**src/rtl/lsu_pkg.sv**
```systemverilog
// Shared definitions for the load/store controller: opcodes, instruction
// layouts, FSM state and error encodings, and the word-alignment check.
package lsu_pkg;

  localparam int XLEN = 32;

  localparam logic [6:0] OPC_LOAD  = 7'b0000011;
  localparam logic [6:0] OPC_STORE = 7'b0100011;
  localparam logic [2:0] F3_LW     = 3'b010;
  localparam logic [2:0] F3_SW     = 3'b010;

  typedef struct packed {
    logic [11:0] imm;
    logic [4:0]  rs1;
    logic [2:0]  funct3;
    logic [4:0]  rd;
    logic [6:0]  opcode;
  } i_type_t;

  typedef struct packed {
    logic [6:0] imm_11_5;
    logic [4:0] rs2;
    logic [4:0] rs1;
    logic [2:0] funct3;
    logic [4:0] imm_4_0;
    logic [6:0] opcode;
  } s_type_t;

  typedef enum logic [1:0] {
    ST_IDLE,
    ST_REQ,
    ST_WAIT,
    ST_RESP
  } lsu_state_t;

  typedef enum logic [1:0] {
    ERR_NONE     = 2'b00,
    ERR_MISALIGN = 2'b01,
    ERR_TIMEOUT  = 2'b10,
    ERR_ILLEGAL  = 2'b11
  } lsu_err_t;

  // Only full-word accesses exist, so any nonzero low address bit is a fault.
  function automatic logic addr_misaligned(input logic [1:0] addr_lsb);
    return addr_lsb != 2'b00;
  endfunction

endpackage

```
**src/rtl/lsu_mem_ctrl_addr_gen.sv**
```systemverilog
// Combinational LW/SW decode, effective-address generation and alignment check.
module lsu_addr_gen
  import lsu_pkg::*;
(
  input  logic [31:0]     instr,
  input  logic [XLEN-1:0] rs1_val,
  output logic            is_load,
  output logic            is_store,
  output logic            illegal,
  output logic [XLEN-1:0] addr,
  output logic            misaligned
);

  i_type_t         ld_fmt;
  s_type_t         st_fmt;
  logic [XLEN-1:0] imm_ext;

  assign ld_fmt = i_type_t'(instr);
  assign st_fmt = s_type_t'(instr);

  assign is_load  = (ld_fmt.opcode == OPC_LOAD)  && (ld_fmt.funct3 == F3_LW);
  assign is_store = (st_fmt.opcode == OPC_STORE) && (st_fmt.funct3 == F3_SW);
  assign illegal  = !(is_load || is_store);

  // Stores split the immediate around the rd slot; loads keep it contiguous.
  always_comb begin
    imm_ext = {{20{ld_fmt.imm[11]}}, ld_fmt.imm};
    if (is_store) begin
      imm_ext = {{20{st_fmt.imm_11_5[6]}}, st_fmt.imm_11_5, st_fmt.imm_4_0};
    end
  end

  assign addr       = rs1_val + imm_ext;
  assign misaligned = addr_misaligned(addr[1:0]);

endmodule

```
**src/rtl/lsu_mem_ctrl.sv**
```systemverilog
// LW/SW sequencing controller: one outstanding request/grant/response bus
// transaction. Define LSU_TIMEOUT_EN to enable the REQ/WAIT bus watchdog.
module lsu_mem_ctrl #(
  parameter int XLEN           = 32,
  parameter int TIMEOUT_CYCLES = 16
) (
  input  logic            clk,
  input  logic            rst,
  input  logic            in_valid,
  output logic            in_ready,
  input  logic [31:0]     in_instr,
  input  logic [XLEN-1:0] in_rs1_val,
  input  logic [XLEN-1:0] in_rs2_val,
  output logic            mem_req,
  output logic            mem_we,
  output logic [XLEN-1:0] mem_addr,
  output logic [XLEN-1:0] mem_wdata,
  output logic [3:0]      mem_be,
  input  logic            mem_gnt,
  input  logic            mem_rvalid,
  input  logic [XLEN-1:0] mem_rdata,
  output logic            out_valid,
  input  logic            out_ready,
  output logic            out_wb,
  output logic [4:0]      out_rd,
  output logic [XLEN-1:0] out_data,
  output logic            out_err,
  output logic [1:0]      out_err_code
);

  import lsu_pkg::*;

  lsu_state_t      state_reg, state_next;
  logic [XLEN-1:0] addr_reg, wdata_reg, data_reg;
  logic            we_reg, wb_reg;
  logic [4:0]      rd_reg;
  lsu_err_t        err_reg;

  logic            dec_load, dec_store, dec_illegal, dec_misaligned;
  logic [XLEN-1:0] dec_addr;
  logic            timeout_hit;
  logic            req_active, resp_active;

  lsu_addr_gen u_addr_gen (
    .instr      (in_instr),
    .rs1_val    (in_rs1_val),
    .is_load    (dec_load),
    .is_store   (dec_store),
    .illegal    (dec_illegal),
    .addr       (dec_addr),
    .misaligned (dec_misaligned)
  );

`ifdef LSU_TIMEOUT_EN
  logic [7:0] timer_reg;

  // Held at zero in IDLE so it restarts on every entry into REQ.
  always_ff @(posedge clk) begin
    if (rst || state_reg == ST_IDLE) begin
      timer_reg <= 8'd0;
    end else if (state_reg == ST_REQ || state_reg == ST_WAIT) begin
      timer_reg <= timer_reg + 8'd1;
    end
  end

  assign timeout_hit = (state_reg == ST_REQ || state_reg == ST_WAIT) &&
                       (timer_reg == 8'(TIMEOUT_CYCLES - 1));
`else
  assign timeout_hit = 1'b0;
`endif

  always_ff @(posedge clk) begin
    if (rst) begin
      state_reg <= ST_IDLE;
    end else begin
      state_reg <= state_next;
    end
  end

  // A grant or rvalid arriving in the watchdog's final cycle still completes.
  always_comb begin
    state_next = state_reg;
    case (state_reg)
      ST_IDLE: begin
        if (in_valid) begin
          state_next = (dec_illegal || dec_misaligned) ? ST_RESP : ST_REQ;
        end
      end
      ST_REQ: begin
        if (mem_gnt) begin
          state_next = we_reg ? ST_RESP : ST_WAIT;
        end else if (timeout_hit) begin
          state_next = ST_RESP;
        end
      end
      ST_WAIT: begin
        if (mem_rvalid || timeout_hit) begin
          state_next = ST_RESP;
        end
      end
      ST_RESP: begin
        if (out_ready) begin
          state_next = ST_IDLE;
        end
      end
      default: state_next = ST_IDLE;
    endcase
  end

  always_ff @(posedge clk) begin
    if (rst) begin
      addr_reg  <= '0;
      wdata_reg <= '0;
      data_reg  <= '0;
      we_reg    <= 1'b0;
      wb_reg    <= 1'b0;
      rd_reg    <= 5'd0;
      err_reg   <= ERR_NONE;
    end else begin
      case (state_reg)
        ST_IDLE: begin
          if (in_valid) begin
            addr_reg  <= dec_addr;
            wdata_reg <= in_rs2_val;
            data_reg  <= '0;
            we_reg    <= dec_store;
            wb_reg    <= 1'b0;
            rd_reg    <= dec_load ? in_instr[11:7] : 5'd0;
            if (dec_illegal) begin
              err_reg <= ERR_ILLEGAL;
            end else if (dec_misaligned) begin
              err_reg <= ERR_MISALIGN;
            end else begin
              err_reg <= ERR_NONE;
            end
          end
        end
        ST_REQ: begin
          if (!mem_gnt && timeout_hit) begin
            err_reg <= ERR_TIMEOUT;
          end
        end
        ST_WAIT: begin
          if (mem_rvalid) begin
            data_reg <= mem_rdata;
            wb_reg   <= (rd_reg != 5'd0);
          end else if (timeout_hit) begin
            err_reg <= ERR_TIMEOUT;
          end
        end
        default: ;
      endcase
    end
  end

  // Outputs are forced low while rst is asserted, regardless of prior state.
  assign req_active  = !rst && (state_reg == ST_REQ);
  assign resp_active = !rst && (state_reg == ST_RESP);

  assign in_ready  = !rst && (state_reg == ST_IDLE);

  assign mem_req   = req_active;
  assign mem_we    = req_active && we_reg;
  assign mem_addr  = req_active ? addr_reg  : '0;
  assign mem_wdata = req_active ? wdata_reg : '0;
  assign mem_be    = req_active ? 4'b1111   : 4'b0000;

  assign out_valid    = resp_active;
  assign out_wb       = resp_active && wb_reg;
  assign out_rd       = resp_active ? rd_reg   : 5'd0;
  assign out_data     = resp_active ? data_reg : '0;
  assign out_err      = resp_active && (err_reg != ERR_NONE);
  assign out_err_code = resp_active ? err_reg  : ERR_NONE;

endmodule

```
**config.mk**
```make
export PLATFORM = asap7
export DESIGN_NAME = lsu_mem_ctrl
export DESIGN_NICKNAME = d
export VERILOG_FILES = /design/src/rtl/lsu_pkg.sv /design/src/rtl/lsu_mem_ctrl_addr_gen.sv /design/src/rtl/lsu_mem_ctrl.sv
export SDC_FILE = /design/constraint.sdc
export NUM_CORES = 1
export LEC_CHECK = 0
export BUFFER_PORTS_ARGS = -buffer_cell BUFx4_ASAP7_75t_R
export CORE_ASPECT_RATIO = 1.4
export CORE_MARGIN = 1
export CORE_UTILIZATION = 45
export CORNER = BC
export CTS_CLUSTER_SIZE = 20
export DETAILED_ROUTE_END_ITERATION = 12
export GPL_ROUTABILITY_DRIVEN = 0
export PLACE_DENSITY = 0.71
export SETUP_SLACK_MARGIN = 5.0
export SYNTH_ARGS = -nofsm -noshare
export SYNTH_HDL_FRONTEND = slang
export SYNTH_SLANG_ARGS = --single-unit
```
**constraint.sdc**
```tcl
# times in ps, capacitances in fF
create_clock -name clk -period 480 [get_ports clk]
set_input_delay 48 -clock clk [delete_from_list [all_inputs] [get_ports clk]]
set_output_delay 48 -clock clk [all_outputs]
set_load 2 [all_outputs]
```
* After elaboration in Yosys (flattened, before gate mapping) *
Cells that the tools add are included.

word-level totals
  input port bits = 134
  word-level logic and storage cells = 62
  register bits = 107
  output and inout bits = 113

operators by class
  $add $sub $neg = 1
  reductions and logical operators = 20
  equal/unequal tests = 10
  muxes and demuxes = 23

operators with widths
  kind                count
  $mux 32             5
  $pmux 32 s2         1
  $add 32x32->32      1
  $mux 5              3
  $mux 2              7
  $logic_and 1x1->1   8
  $ne 2x2->1 const B  4
  $pmux 2 s4          1
  $eq 7x2->1 const B  1
  $eq 7x6->1 const B  1
  $reduce_bool 2->1   3
  $reduce_bool 5->1   1
  $eq 2x2->1 const B  2
  $mux 1              4
  $mux 4              1
  $reduce_and 4->1    1
  $eq 3x2->1 const B  1
  $reduce_and 3->1    1
  $eq 2x1->1 const B  1
  $logic_not 1->1     2
  $logic_not 2->1     1
  $logic_or 1x1->1    2
  $pmux 1 s2          1
  $reduce_and 2->1    1

* Logic depth before layout (Yosys ltp) *
Gate-level depths: netlist (run 1).

  depth in word-level cells = 9
  mapped depth = 12
  gate-level depth less buffers = 12

* Hierarchy *
Synthesis (run 1) repeated with hierarchy kept, for this count alone.

unflattened totals
  cell total of the unflattened synthesis = 943
  area total of the unflattened synthesis = 116.436 µm²

modules (own cells, without submodules)
  module        cells each  times used  area an instance (µm²)
  lsu_mem_ctrl  577         1           77.799
  lsu_addr_gen  366         1           38.637

* Least setup slack after synthesis (run 1) *
No wires, ideal clock.

  path kind = input to register
  start point = in in_instr[13]
  end point = reg addr_reg[28]
  arrival = 309.4 ps
  cell stages on the path = 12
  library setup time = 10.1 ps
  setup slack = 160.5 ps
  required time = 469.9 ps
  path through = INVx1 OR5x1 OA21x2 OA21x2 FAx1 INVx1 MAJx2 OA211x2 OA21x2 AO21x1 AO221x1 OA211x2

between the ends
  cells in the longest elaborated chain, start to end = 4

RTL lines
  what                  line                         source
  start, declared       lsu_mem_ctrl.sv:11           input logic [31:0] in_instr,
  $eq 3x2->1            lsu_mem_ctrl_addr_gen.sv:22  assign is_store = (st_fmt.opcode == OPC_STORE) && (st_fmt.funct3 == F3_SW);
  $logic_and 1x1->1     lsu_mem_ctrl_addr_gen.sv:22
  $mux 5                lsu_mem_ctrl_addr_gen.sv:28  if (is_store) begin
  $add 32x32->32        lsu_mem_ctrl_addr_gen.sv:33  assign addr = rs1_val + imm_ext;
  end signal, assigned  lsu_mem_ctrl.sv:123          addr_reg <= dec_addr;
  end, declared         lsu_mem_ctrl.sv:34           logic [XLEN-1:0] addr_reg, wdata_reg, data_reg;

Every way passes these cells.
A chain may end at the register's enable or synchronous reset.

* Worst setup path in the final report (run 1) *
  start point = reg state_reg[1]
  end point = out mem_wdata[7]

between the ends
  cells in the longest elaborated chain, start to end = 3

RTL lines
  what                    line                 source
  start, declared         lsu_mem_ctrl.sv:33   lsu_state_t state_reg, state_next;
  start signal, assigned  lsu_mem_ctrl.sv:76   state_reg <= state_next;
  $eq 2x1->1              lsu_mem_ctrl.sv:157  assign req_active = !rst && (state_reg == ST_REQ);
  $logic_and 1x1->1       lsu_mem_ctrl.sv:157
  $mux 32                 lsu_mem_ctrl.sv:165  assign mem_wdata = req_active ? wdata_reg : '0;
  end, declared           lsu_mem_ctrl.sv:17   output logic [XLEN-1:0] mem_wdata,

Every way passes these cells.

==> results of run 1 <==
## layout make-up
cell class | instances | area (µm²)
fill | 1365 | 105.6
multi-input combinational | 688 | 71.05
sequential | 107 | 31.20
timing repair buffer | 248 | 25.21
tap | 136 | 3.966
inverter | 44 | 1.954
clock buffer | 10 | 1.152
clock inverter | 6 | 0.7727
## worst paths after layout
path,from,to,slack [ps],depth (start not counted)
hold / removal,in_rs2_val[3],wdata_reg[3],19,2
hold reg to reg,addr_reg[3],addr_reg[3],43,1
setup reg to reg,state_reg[0],wdata_reg[5],194,5
setup / recovery,state_reg[1],mem_wdata[7],138,5
## cell families after synthesis
group,count (synthesis),synth area share [%]
buffers and inverters,116,6.571
adder cells (fa/ha/maj),11,1.386
XOR/XNOR,51,7.477
flip-flops,107,28.52
AND/OR/NAND/NOR,399,32.72
AO/OA/AOI/OAI,227,23.32
## synth_stat cells
cell / number
AOI21x1: 12
NOR3x1: 2
AO221x2: 1
OR3x1: 24
OR4x2: 1
AND2x2: 63
OR5x1: 3
NOR2x1: 155
AND5x1: 3
AND3x2: 1
AO32x1: 11
AND4x2: 2
OR2x2: 17
AOI22x1: 2
OA22x2: 2
OA31x2: 1
AO211x2: 4
OR4x1: 13
OA21x2: 33
XOR2x2: 19
AOI211x1: 5
INVx1: 43
AND4x1: 9
AO22x1: 8
OA211x2: 61
AND3x1: 30
BUFx2: 72
NAND3x1: 2
AO221x1: 3
AO31x2: 3
NAND2x1: 74
INVx2: 1
OAI22x1: 1
AO21x1: 71
MAJx2: 10
AO21x2: 1
DFFHQNx1: 107
OAI21x1: 8
FAx1: 1
XNOR2x2: 32
## routing by layer
| layer | vias to the layer above | track usage (%) | part of all wire [%] |
|---|---|---|---|
| M6 | 0 | 0 | 0 |
| M1 | 3473 | - | - |
| M2 | 4484 | 21.51 | 37 |
| M5 | 0 | 3.898 | 6.3 |
| M7 | - | 0 | 0 |
| M3 | 437 | 20.59 | 49 |
| M4 | 152 | 2.499 | 8.0 |
## critical path, cell delays in order, from the launching register on
cell and delay (ps):
DFFHQNx1 58, INVx1 16, OR3x2 65, BUFx3 49
NOR2x1 11, BUFx4 20
## per-stage QoR
step           util [%]  setup WS (ps)  hold WS, ps
4_1_cts           56.16          140.6        17.11
6_report          56.16          137.6        19.19
3_3_place_gp      55.36          117.2        41.59
2_1_floorplan         -          160.5        40.49
3_5_place_dp      55.36          114.5        41.93
5_1_grt           56.16          129.6        15.51
## power by group through the flow
stage / combinational (mW) / sequential (mW) / clock (mW)
final: 0.577 / 0.538 / 0.196
after global placement: 0.573 / 0.552 / 0
after detailed placement: 0.575 / 0.553 / 0
after global routing: 0.605 / 0.543 / 0.207
after floorplan: 0.482 / 0.541 / 0
after CTS: 0.578 / 0.539 / 0.198
==> results.md, run 1 <==
Power:
- The share of total power in combinational logic is 44.0%.
- After layout, the design draws a total of 1.311 mW.
- In this run, the clock network consumes 14.9% of the power.
- The part of the power in registers is 41.1%.
- The worst IR drop on VDD is 3.439 mV.
- In this run the power spent charging and discharging nets is 0.4797 mW.
- Power spread over the standard cell area amounts to 9690 nW/µm².
- The share of total power consumed by net switching is 36.59%.
- Summed over all cells, the static leakage comes to 88.64 nW.
- The internal power summed over all cells is 0.8313 mW.

Timing:
- Setup repair after global routing left no endpoint under its margin.
- The count of pins over their slew limit is 0.
- After layout, the worst path uses 71.34% of the clock period.
- The setup TNS is 0 ps.
- The count of endpoints failing setup in the final report is 0.
- The headroom to the max-slew limit is 23.44%.
- For the pin with the worst max-slew slack, the measured transition is 245.0 ps.
- For the finished layout, the period the worst path requires is 342.4 ps.
- On the final layout, the worst clock skew is 3.050 ps.
- The achievable frequency is 2.920 GHz.
- The hold violation total from the final report was 0.

Logic synthesis:
- Synthesis instantiated 40 different standard cells from the library.
- In the post-synthesis netlist, the biggest area contributors are DFFHQNx1 (29%), NOR2x1 (12%), OA211x2 (6.5%).
- The biggest area contributor in the post-synthesis netlist is DFFHQNx1.
- The per-instance average area after synthesis is 0.1201 µm².
- The number of flip-flops and latches in the synthesized netlist is 107.
- Synthesis produced 911 cells.
- After synthesis, the largest area contributor takes up 28.52% of total cell area.
- The number of nets handed over by synthesis was 1046.
- For this run, the number of Yosys warnings is 1.
- For this run, the register share of the synthesized area comes to 28.52%.
- The cell area that synthesis handed to floorplanning was 109.4 µm².

Placement:
- The post-detailed-placement cell area is 133.4 µm².
- The HPWL after detailed placement is 1983 µm.
- The number of buffers added on ports is 241.
- In this run, placement finished with an instance count of 1223.

Clocking:
- The number of post-CTS setup repair buffers is 0.
- The insertion delay to the later sink of the worst-skew pair is 51 ps.
- Buffers inserted during clock tree synthesis total 9.
- The CTS sink count is 107.
- The largest buffer count on any clock path is 2.
- The number of gates resized after CTS is 0.
- The H-tree depth reported by CTS is 3.
- The clock tree root buffer cell is BUFx4.
- Clock-pin slew was measured on the worst setup and hold paths at 24 ps.
- The hold buffer count at cts is 0.
- The clock tree from TritonCTS is done.

Floorplan:
- Once the floorplan was initialized, standard cells occupied 45.41% of the core.
- The overall die height is 20.45 µm.
- The die is 15.18 µm wide.
- The floorplan step defined a die boundary enclosing 310.3 µm².
- Pin placement for this block handled 247 I/O pins.
- The floorplan core area is 240.9 µm².
- The number of placement rows is 68.

Setup path:
- At the worst endpoint, the required time is 432 ps.
- In this run the worst path has a maximum fanout of 34.
- The worst setup path is launched from a register.
- The kind of critical path is reg2out.
- Data arrives at the worst endpoint at 294 ps.
- The worst setup path is captured at a primary output.

Run status:
- The flow ran to the end, and the final reports show no timing, DRC or antenna violations.

Route:
- The average routed wire per standard cell is 2.092 µm.
- The number of antenna-violating nets in the routed design is 0.
- Dividing the detail-routed via count by the number of cells gives 6.897.
- The final routed wirelength across all metal layers is 2592 µm.
- The count of TritonRoute iterations in the first routing pass is 4.
- In this run, the number of DRC markers left after iteration 0 of detailed routing was 144.
- The M2 wire length is 950 µm.
- The final routed DRC violation total is 0.
- Across all layers, the routed design uses 8546 vias.
- The routed length on M3 is 1271 µm.
- Detailed routing placed a total of 207 µm of wire on M4.

GRT:
- The first global-routing pass estimated 3988 µm of wire.
- For this run, the total global-route usage over all layers was measured as 9.979%.
- The number of global-route vias before repair is 7998.
- Entering global routing, the biggest net connects 102 pins.
- The total overflow left after global routing is 0.

Flow run:
- Across the run, the number of max-cap violations was 0.

Final layout:
- In the layout the commonest cells are BUFx4 (250), NOR2x1 (155), DFFHQNx1 (107).
- The share of layout cells above drive strength 1 is 46.96%.
- The most common cell after layout, fill and taps aside is BUFx4.
- The total inserted antenna cells is 0.
- The layout overhead on the synthesized area is 23.68%.
- The post-route standard cell area excluding fillers is 135.3 µm².
- The final-stage net count is 1233.
- The count of cells in the finished layout, fillers not included, comes to 1239.

Min path:
- The type of the worst min-delay path is in2reg.
Power figures use the tool's default switching activity.
==> run 2, diff against run 1 <==
--- a/config.mk
+++ b/config.mk
@@ -13,7 +13,7 @@
 export CTS_CLUSTER_SIZE = 20
 export DETAILED_ROUTE_END_ITERATION = 12
 export GPL_ROUTABILITY_DRIVEN = 0
-export PLACE_DENSITY = 0.71
+export PLACE_DENSITY = 0.74
 export SETUP_SLACK_MARGIN = 5.0
 export SYNTH_ARGS = -nofsm -noshare
 export SYNTH_HDL_FRONTEND = slang
==> constraint.sdc (replaced) <==
# times in ps, capacitances in fF
create_clock -name clk -period 290 [get_ports clk]
set_input_delay 29 -clock clk [delete_from_list [all_inputs] [get_ports clk]]
set_output_delay 29 -clock clk [all_outputs]
set_load 2 [all_outputs]
==> results.md, run 2 (synthesis results as in run 1) <==
Timing:
- The shortest clock period the worst path allows after layout is 272.6 ps.
- The count of endpoints failing setup in the final report is 0.
- The headroom to the max-slew limit is 53.22%.
- Based on the critical path, the design can be clocked at up to 3.669 GHz.
- Setup repair after global routing left no endpoint under its margin.
- The count of pins over their slew limit came to 0.
- Of the available clock period, the critical path in the final layout requires 93.99%.
- The actual transition at the worst max-transition pin is 149.7 ps.
- The hold violation total from the final report is 0.
- The setup skew after layout is 4.246 ps.

Power:
- Sequential cells burn 39.8% of the power.
- The share of total power consumed by net switching is 35.96%.
- Combinational cells account for 43.5% of the total power.
- Dividing total power by cell area gives a power density of 15800 nW/µm².
- The clock network power share is 16.7%.
- VDD sags by at most 4.259 mV.
- For this design the static power due to leakage is 94.90 nW.
- The internal power of the cells totals 1.438 mW.
- In this run the power spent charging and discharging nets is 0.8077 mW.
- The total power after layout is 2.246 mW.

Placement:
- The count of buffers added on input and output ports is 241.
- After detailed placement, the total cell area comes to 137.4 µm².
- The number of cells in the design after placement is 1264.
- The half-perimeter wire length after detailed placement is 2076 µm.

Clocking:
- The number of CTS-inserted buffers is 9.
- The clock tree from TritonCTS is done.
- The number of setup buffers added after CTS is 0.
- In this run the clock root is driven by a BUFx4.
- The largest buffer count on any clock path is 2.
- The clock drives 107 sinks.
- The clock-pin transition on the worst setup and hold timing paths is 26 ps.
- The H-tree was split into 3 levels.
- The later pin in the worst-skew pair is clocked with a latency of 52 ps.

Setup path:
- The required time reported for the critical path endpoint is 261 ps.
- The slowest stage of the critical path is the DFFHQNx2 cell.
- The maximum single-stage delay on the critical path is 55 ps.
- Traced cell by cell, the critical path runs through INVx1, OR3x4, BUFx6f, NOR2x1, BUFx4.
- The highest net fanout along the worst path is 21.
- The nature of the critical path endpoint is a primary output.
- The arrival time reported for the critical path endpoint is 244 ps.
- The critical path is of the reg2out type.
- The worst setup path is launched from a register.

Floorplan:
- The top-level I/O count is 247.
- The die is 20.45 µm tall.
- The die footprint is 310.3 µm².
- The number of placement rows is 68.
- The floorplan step set the die width to 15.18 µm.
- The floorplan core area is 240.9 µm².
- The effective utilization at floorplan is 45.41%.

Final layout:
- Of the cells placed in the final design, the portion with a size suffix greater than 1 is 50.55%.
- After routing the design area is 142.2 µm².
- The library cell used most frequently in the layout, excluding fill and tap cells, is BUFx4.
- The count of non-filler cells in the finished layout is 1313.
- 0 antenna diodes ended up in the layout.
- The layout overhead on the synthesized area is 29.99%.
- After the last flow step, the layout net total stands at 1307.
- The final cell utilization of the core is 59.02%.
- The library cells used most frequently in the layout, excluding fill and tap cells, are BUFx4 (250), NOR2x1 (155), DFFHQNx1 (105).

Flow run:
- Across the run, the number of max-cap violations was 0.

GRT:
- The total overflow reported by the global router is 0.
- The largest net degree at the start of global routing is 54.
- The first-pass GRT wire length is 4101 µm.
- The all-layer global routing usage is 10.26%.
- The number of global-route vias before repair is 8438.

Route:
- The detailed router placed 8916 vias in this run.
- The final layout contains routed wiring with a total length of 2677 µm.
- The number of DRC markers after the initial detailed-route iteration is 211.
- Dividing the detail-routed wire length by the instance count gives 2.039 µm.
- For this block, wires on M2 add up to 942 µm.
- The first detailed-routing pass took 4 iterations.
- The routed length on M3 is 1330 µm.
- The final routed DRC violation total is 0.
- The routed length on M4 is 216 µm.
- In the routed layout, each cell is associated on average with a via count of 6.791.
- The number of antenna-violating nets in the routed design is 0.

Run status:
- The flow ran to the end, and the final reports show no timing, DRC or antenna violations.

Min path:
- In this run the worst hold path is classified as in2reg.
[run 2: cell count changes in the layout (fill, tap and decap cells not counted), sizes merged]
cell / previous run / this run
INV: 49 / 47
BUF: 258 / 334
[run 2: what timing repair did]
action                     CTS  global route
gates resized for setup      0             3
hold endpoints to repair    32             1
setup endpoints to repair    0            45
hold buffers                32             1
[run 2: layer usage]
metal | vias to the layer above | GRT usage, % | share of wire, %
M5 | 0 | 4.242 | 7.0
M7 | - | 0 | 0
M3 | 475 | 21.73 | 50
M4 | 161 | 2.230 | 8.1
M2 | 4659 | 21.51 | 35
M6 | 0 | 0 | 0
M1 | 3621 | - | -
[run 2: worst paths after layout]
| path | from | to | slack, ps | cells past startpoint |
|---|---|---|---|---|
| worst min register to register | err_reg[1] | err_reg[1] | 43 | 1 |
| worst max-delay path | state_reg[1] | mem_wdata[0] | 17 | 5 |
| worst max register to register | state_reg[0] | data_reg[18] | 65 | 6 |
| worst min-delay path | mem_rdata[21] | data_reg[21] | 5 | 3 |
[run 2: power groups by stage]
stage	Sequential [mW]	Combinational (mW)	Clock, mW
after CTS	0.892	0.978	0.377
after detailed placement	0.915	0.964	0
after floorplan	0.895	0.798	0
final	0.893	0.978	0.375
after global placement	0.914	0.961	0
after global routing	0.901	1.02	0.393
[run 2: layout make-up]
type,instances,area (µm²)
Sequential cell,107,31.23
Timing Repair Buffer,322,31.61
Clock inverter,4,0.6415
Fill cell,1342,98.72
Clock buffer,12,1.706
Multi-Input combinational cell,688,71.09
Tap cell,136,3.966
Inverter,44,1.954
[run 2: worst max-delay path, delay by kind of cell, from the launching register on]
family / cells / cell delay, ps
and+or+nand+nor: 2 / 63
buffers and inverters: 3 / 63
DFF: 1 / 55
[run 2: metrics by stage]
step           setup TNS [ps]  hold slack, ps  worst slack [ps]
3_3_place_gp           -141.9           41.71            -18.42
4_1_cts                     0         0.04481             5.750
3_5_place_dp           -163.6           42.39            -21.79
5_1_grt                     0           1.203             5.904
2_1_floorplan          -3.166           40.08            -1.967
6_report                    0           4.772             17.42
==> run 3, diff against run 2 <==
--- a/config.mk
+++ b/config.mk
@@ -8,12 +8,12 @@
 export BUFFER_PORTS_ARGS = -buffer_cell BUFx4_ASAP7_75t_R
 export CORE_ASPECT_RATIO = 1.4
 export CORE_MARGIN = 1
-export CORE_UTILIZATION = 45
+export CORE_UTILIZATION = 49
 export CORNER = BC
 export CTS_CLUSTER_SIZE = 20
 export DETAILED_ROUTE_END_ITERATION = 12
 export GPL_ROUTABILITY_DRIVEN = 0
-export PLACE_DENSITY = 0.74
+export PLACE_DENSITY = 0.79
 export SETUP_SLACK_MARGIN = 5.0
 export SYNTH_ARGS = -nofsm -noshare
 export SYNTH_HDL_FRONTEND = slang
==> results.md, run 3 (synthesis results as in run 1) <==
Clocking:
- The largest buffer count on any clock path is 2.
- The H-tree generated during clock tree synthesis spans 3 levels.
- The insertion delay to the later sink of the worst-skew pair is 52 ps.
- The clock tree root buffer cell is BUFx4.
- The number of clock buffers added by TritonCTS is 9.
- TritonCTS built the clock tree.
- After clock tree synthesis, the clock-pin slew on the worst setup and hold paths is 28 ps.
- The clock net in this run drives a total of 107 sinks.

GRT:
- The total overflow reported by the global router is 0.
- The number of global-route vias before repair is 8453.
- The first global-routing pass estimated 4047 µm of wire.
- Across every metal layer, demand over resource in global routing totals 10.79%.
- The largest net degree at the start of global routing is 51.

Setup path:
- The kind of critical path is reg2out.
- The type of element launching the critical path is a register.
- The highest net fanout along the worst path is 49.
- The worst-case register-to-register setup slack is 63 ps.
- The arrival time reported for the critical path endpoint is 249 ps.
- The worst flop-to-flop path endpoint is data_reg[9].
- The nature of the critical path endpoint is a primary output.
- STA puts the critical path data required time at 261 ps.
- The number of cells on the worst reg-to-reg path is 7.
- The startpoint of the worst register-to-register path is state_reg[1].

Route:
- The number of DRC markers after the initial detailed-route iteration is 234.
- Detailed routing inserted a total of 9004 vias.
- After detailed routing, the total wire length is 2605 µm.
- The final routed DRC violation total is 0.
- The average routed wire per standard cell is 1.982 µm.
- The number of antenna-violating nets in the routed design is 0.
- For this run, the detailed router's first-pass iteration total came to 4.
- The detail-routed via count per cell is 6.852.

Timing:
- Setup repair after global routing left no endpoint under its margin.
- The hold violation total from the final report is 0.
- The worst path uses 95.83% of the clock period.
- Derived from the worst setup path, the maximum achievable clock frequency is 3.598 GHz.
- The count of endpoints failing setup in the final report is 0.
- The headroom to the max-slew limit is 52.08%.
- The routed design could run at a clock period as short as 277.9 ps.
- For the final routed database, the setup TNS stands at 0 ps.
- The actual transition at the worst max-transition pin is 153.3 ps.
- The setup skew after layout is 3.919 ps.
- The count of pins over their slew limit came to 0.

Final layout:
- Cells with a size suffix above 1 make up 50.93% of the layout.
- The library cells used most frequently in the layout, excluding fill and tap cells, are BUFx4 (250), NOR2x1 (155), DFFHQNx1 (105).
- Relative to the synthesized area, the layout overhead comes to 30.68%.
- The total inserted antenna cells is 0.
- The most common cell after layout, fill and taps aside is BUFx4.
- The final layout contains 1314 nets.
- The final cell utilization of the core is 64.74%.

Floorplan:
- The top-level I/O count is 247.
- The overall die height is 19.68 µm.
- The floorplan die width is 14.63 µm.
- The number of placement rows is 65.
- The region available for standard cell placement spans 220.8 µm².
- The die footprint is 287.8 µm².
- The effective utilization at floorplan is 49.54%.

Power:
- Dividing total power by cell area gives a power density of 16210 nW/µm².
- The leakage power summed over all cells is 95.62 nW.
- The worst IR drop on VDD is 4.294 mV.

Run status:
- The run finished with clean final reports.

Flow run:
- Across the run, the number of max-cap violations was 0.

Min path:
- The source of the worst hold timing path is mem_rdata[24].
- The number of cells on the worst hold path is 3.
- The path class of the tightest hold or removal check is in2reg.
- For hold timing, the worst endpoint is data_reg[24].

Placement:
- Detailed placement finished with a half-perimeter wire length of 2001 µm.
- The number of buffers added on ports is 241.
==> run 3: layer usage <==
metal | part of all wire, % | wire length, µm | GRT usage (%)
M3 | 51 | 1322 | 23.02
M5 | 6.1 | 160 | 4.307
M2 | 34 | 888 | 22.21
M7 | 0 | 0 | 0
M4 | 9.0 | 234 | 2.776
M6 | 0 | 0 | 0
==> run 3: worst max-delay path: stages, from the launching register on <==
cell and delay (ps):
DFFHQNx2 49, INVx1 12, OR3x2 27, BUFx6f 20, INVx3 22, BUFx4 24
==> run 3: where the power goes <==
group	internal [mW]	total, mW	switching, mW
combinational	0.517	1.01	0.494
clock	0.204	0.421	0.216
sequential	0.779	0.887	0.108
==> run 3: area by class of cell <==
cell class	instances	area, µm²
clock buffers	12	2.027
clock inverters	4	0.6998
fillers	1217	77.86
inverters	44	1.983
multi-input cells	688	71.06
flip-flops and latches	107	31.23
well taps	130	3.791
repair buffers	329	32.16
==> run 3: timing repair <==
| action | CTS | global route |
|---|---|---|
| hold endpoints to repair | 35 | 0 |
| gates resized for setup | 0 | 4 |
| setup buffers | 0 | 8 |
| endpoints found under the setup margin | 0 | 56 |
| hold buffers | 33 | 0 |
==> run 3: how the worst max path moves through the flow <==
stage	start	endpoint	slack [ps]	cells after the start
after global routing	state_reg[1]	mem_be[1]	6	5
after global placement	in_instr[4]	addr_reg[28]	-18	12
after CTS	state_reg[1]	mem_be[1]	9	5
after floorplan	in_instr[4]	addr_reg[28]	-2	11
after detailed placement	in_instr[4]	addr_reg[28]	-19	12
final	state_reg[1]	mem_be[1]	12	5
==> run 3: stage by stage <==
step	hold WS, ps	setup slack [ps]	cell area [µm²]	instances	power (mW)
2_1_floorplan	40.08	-1.967	109.4	911	1.694
3_3_place_gp	41.65	-17.52	137.1	1257	1.865
5_1_grt	0.6721	5.811	143.0	1314	2.385
6_report	3.484	12.10	143.0	1314	2.317
3_5_place_dp	41.89	-19.00	137.1	1257	1.871
4_1_cts	2.735	9.006	142.2	1306	2.289
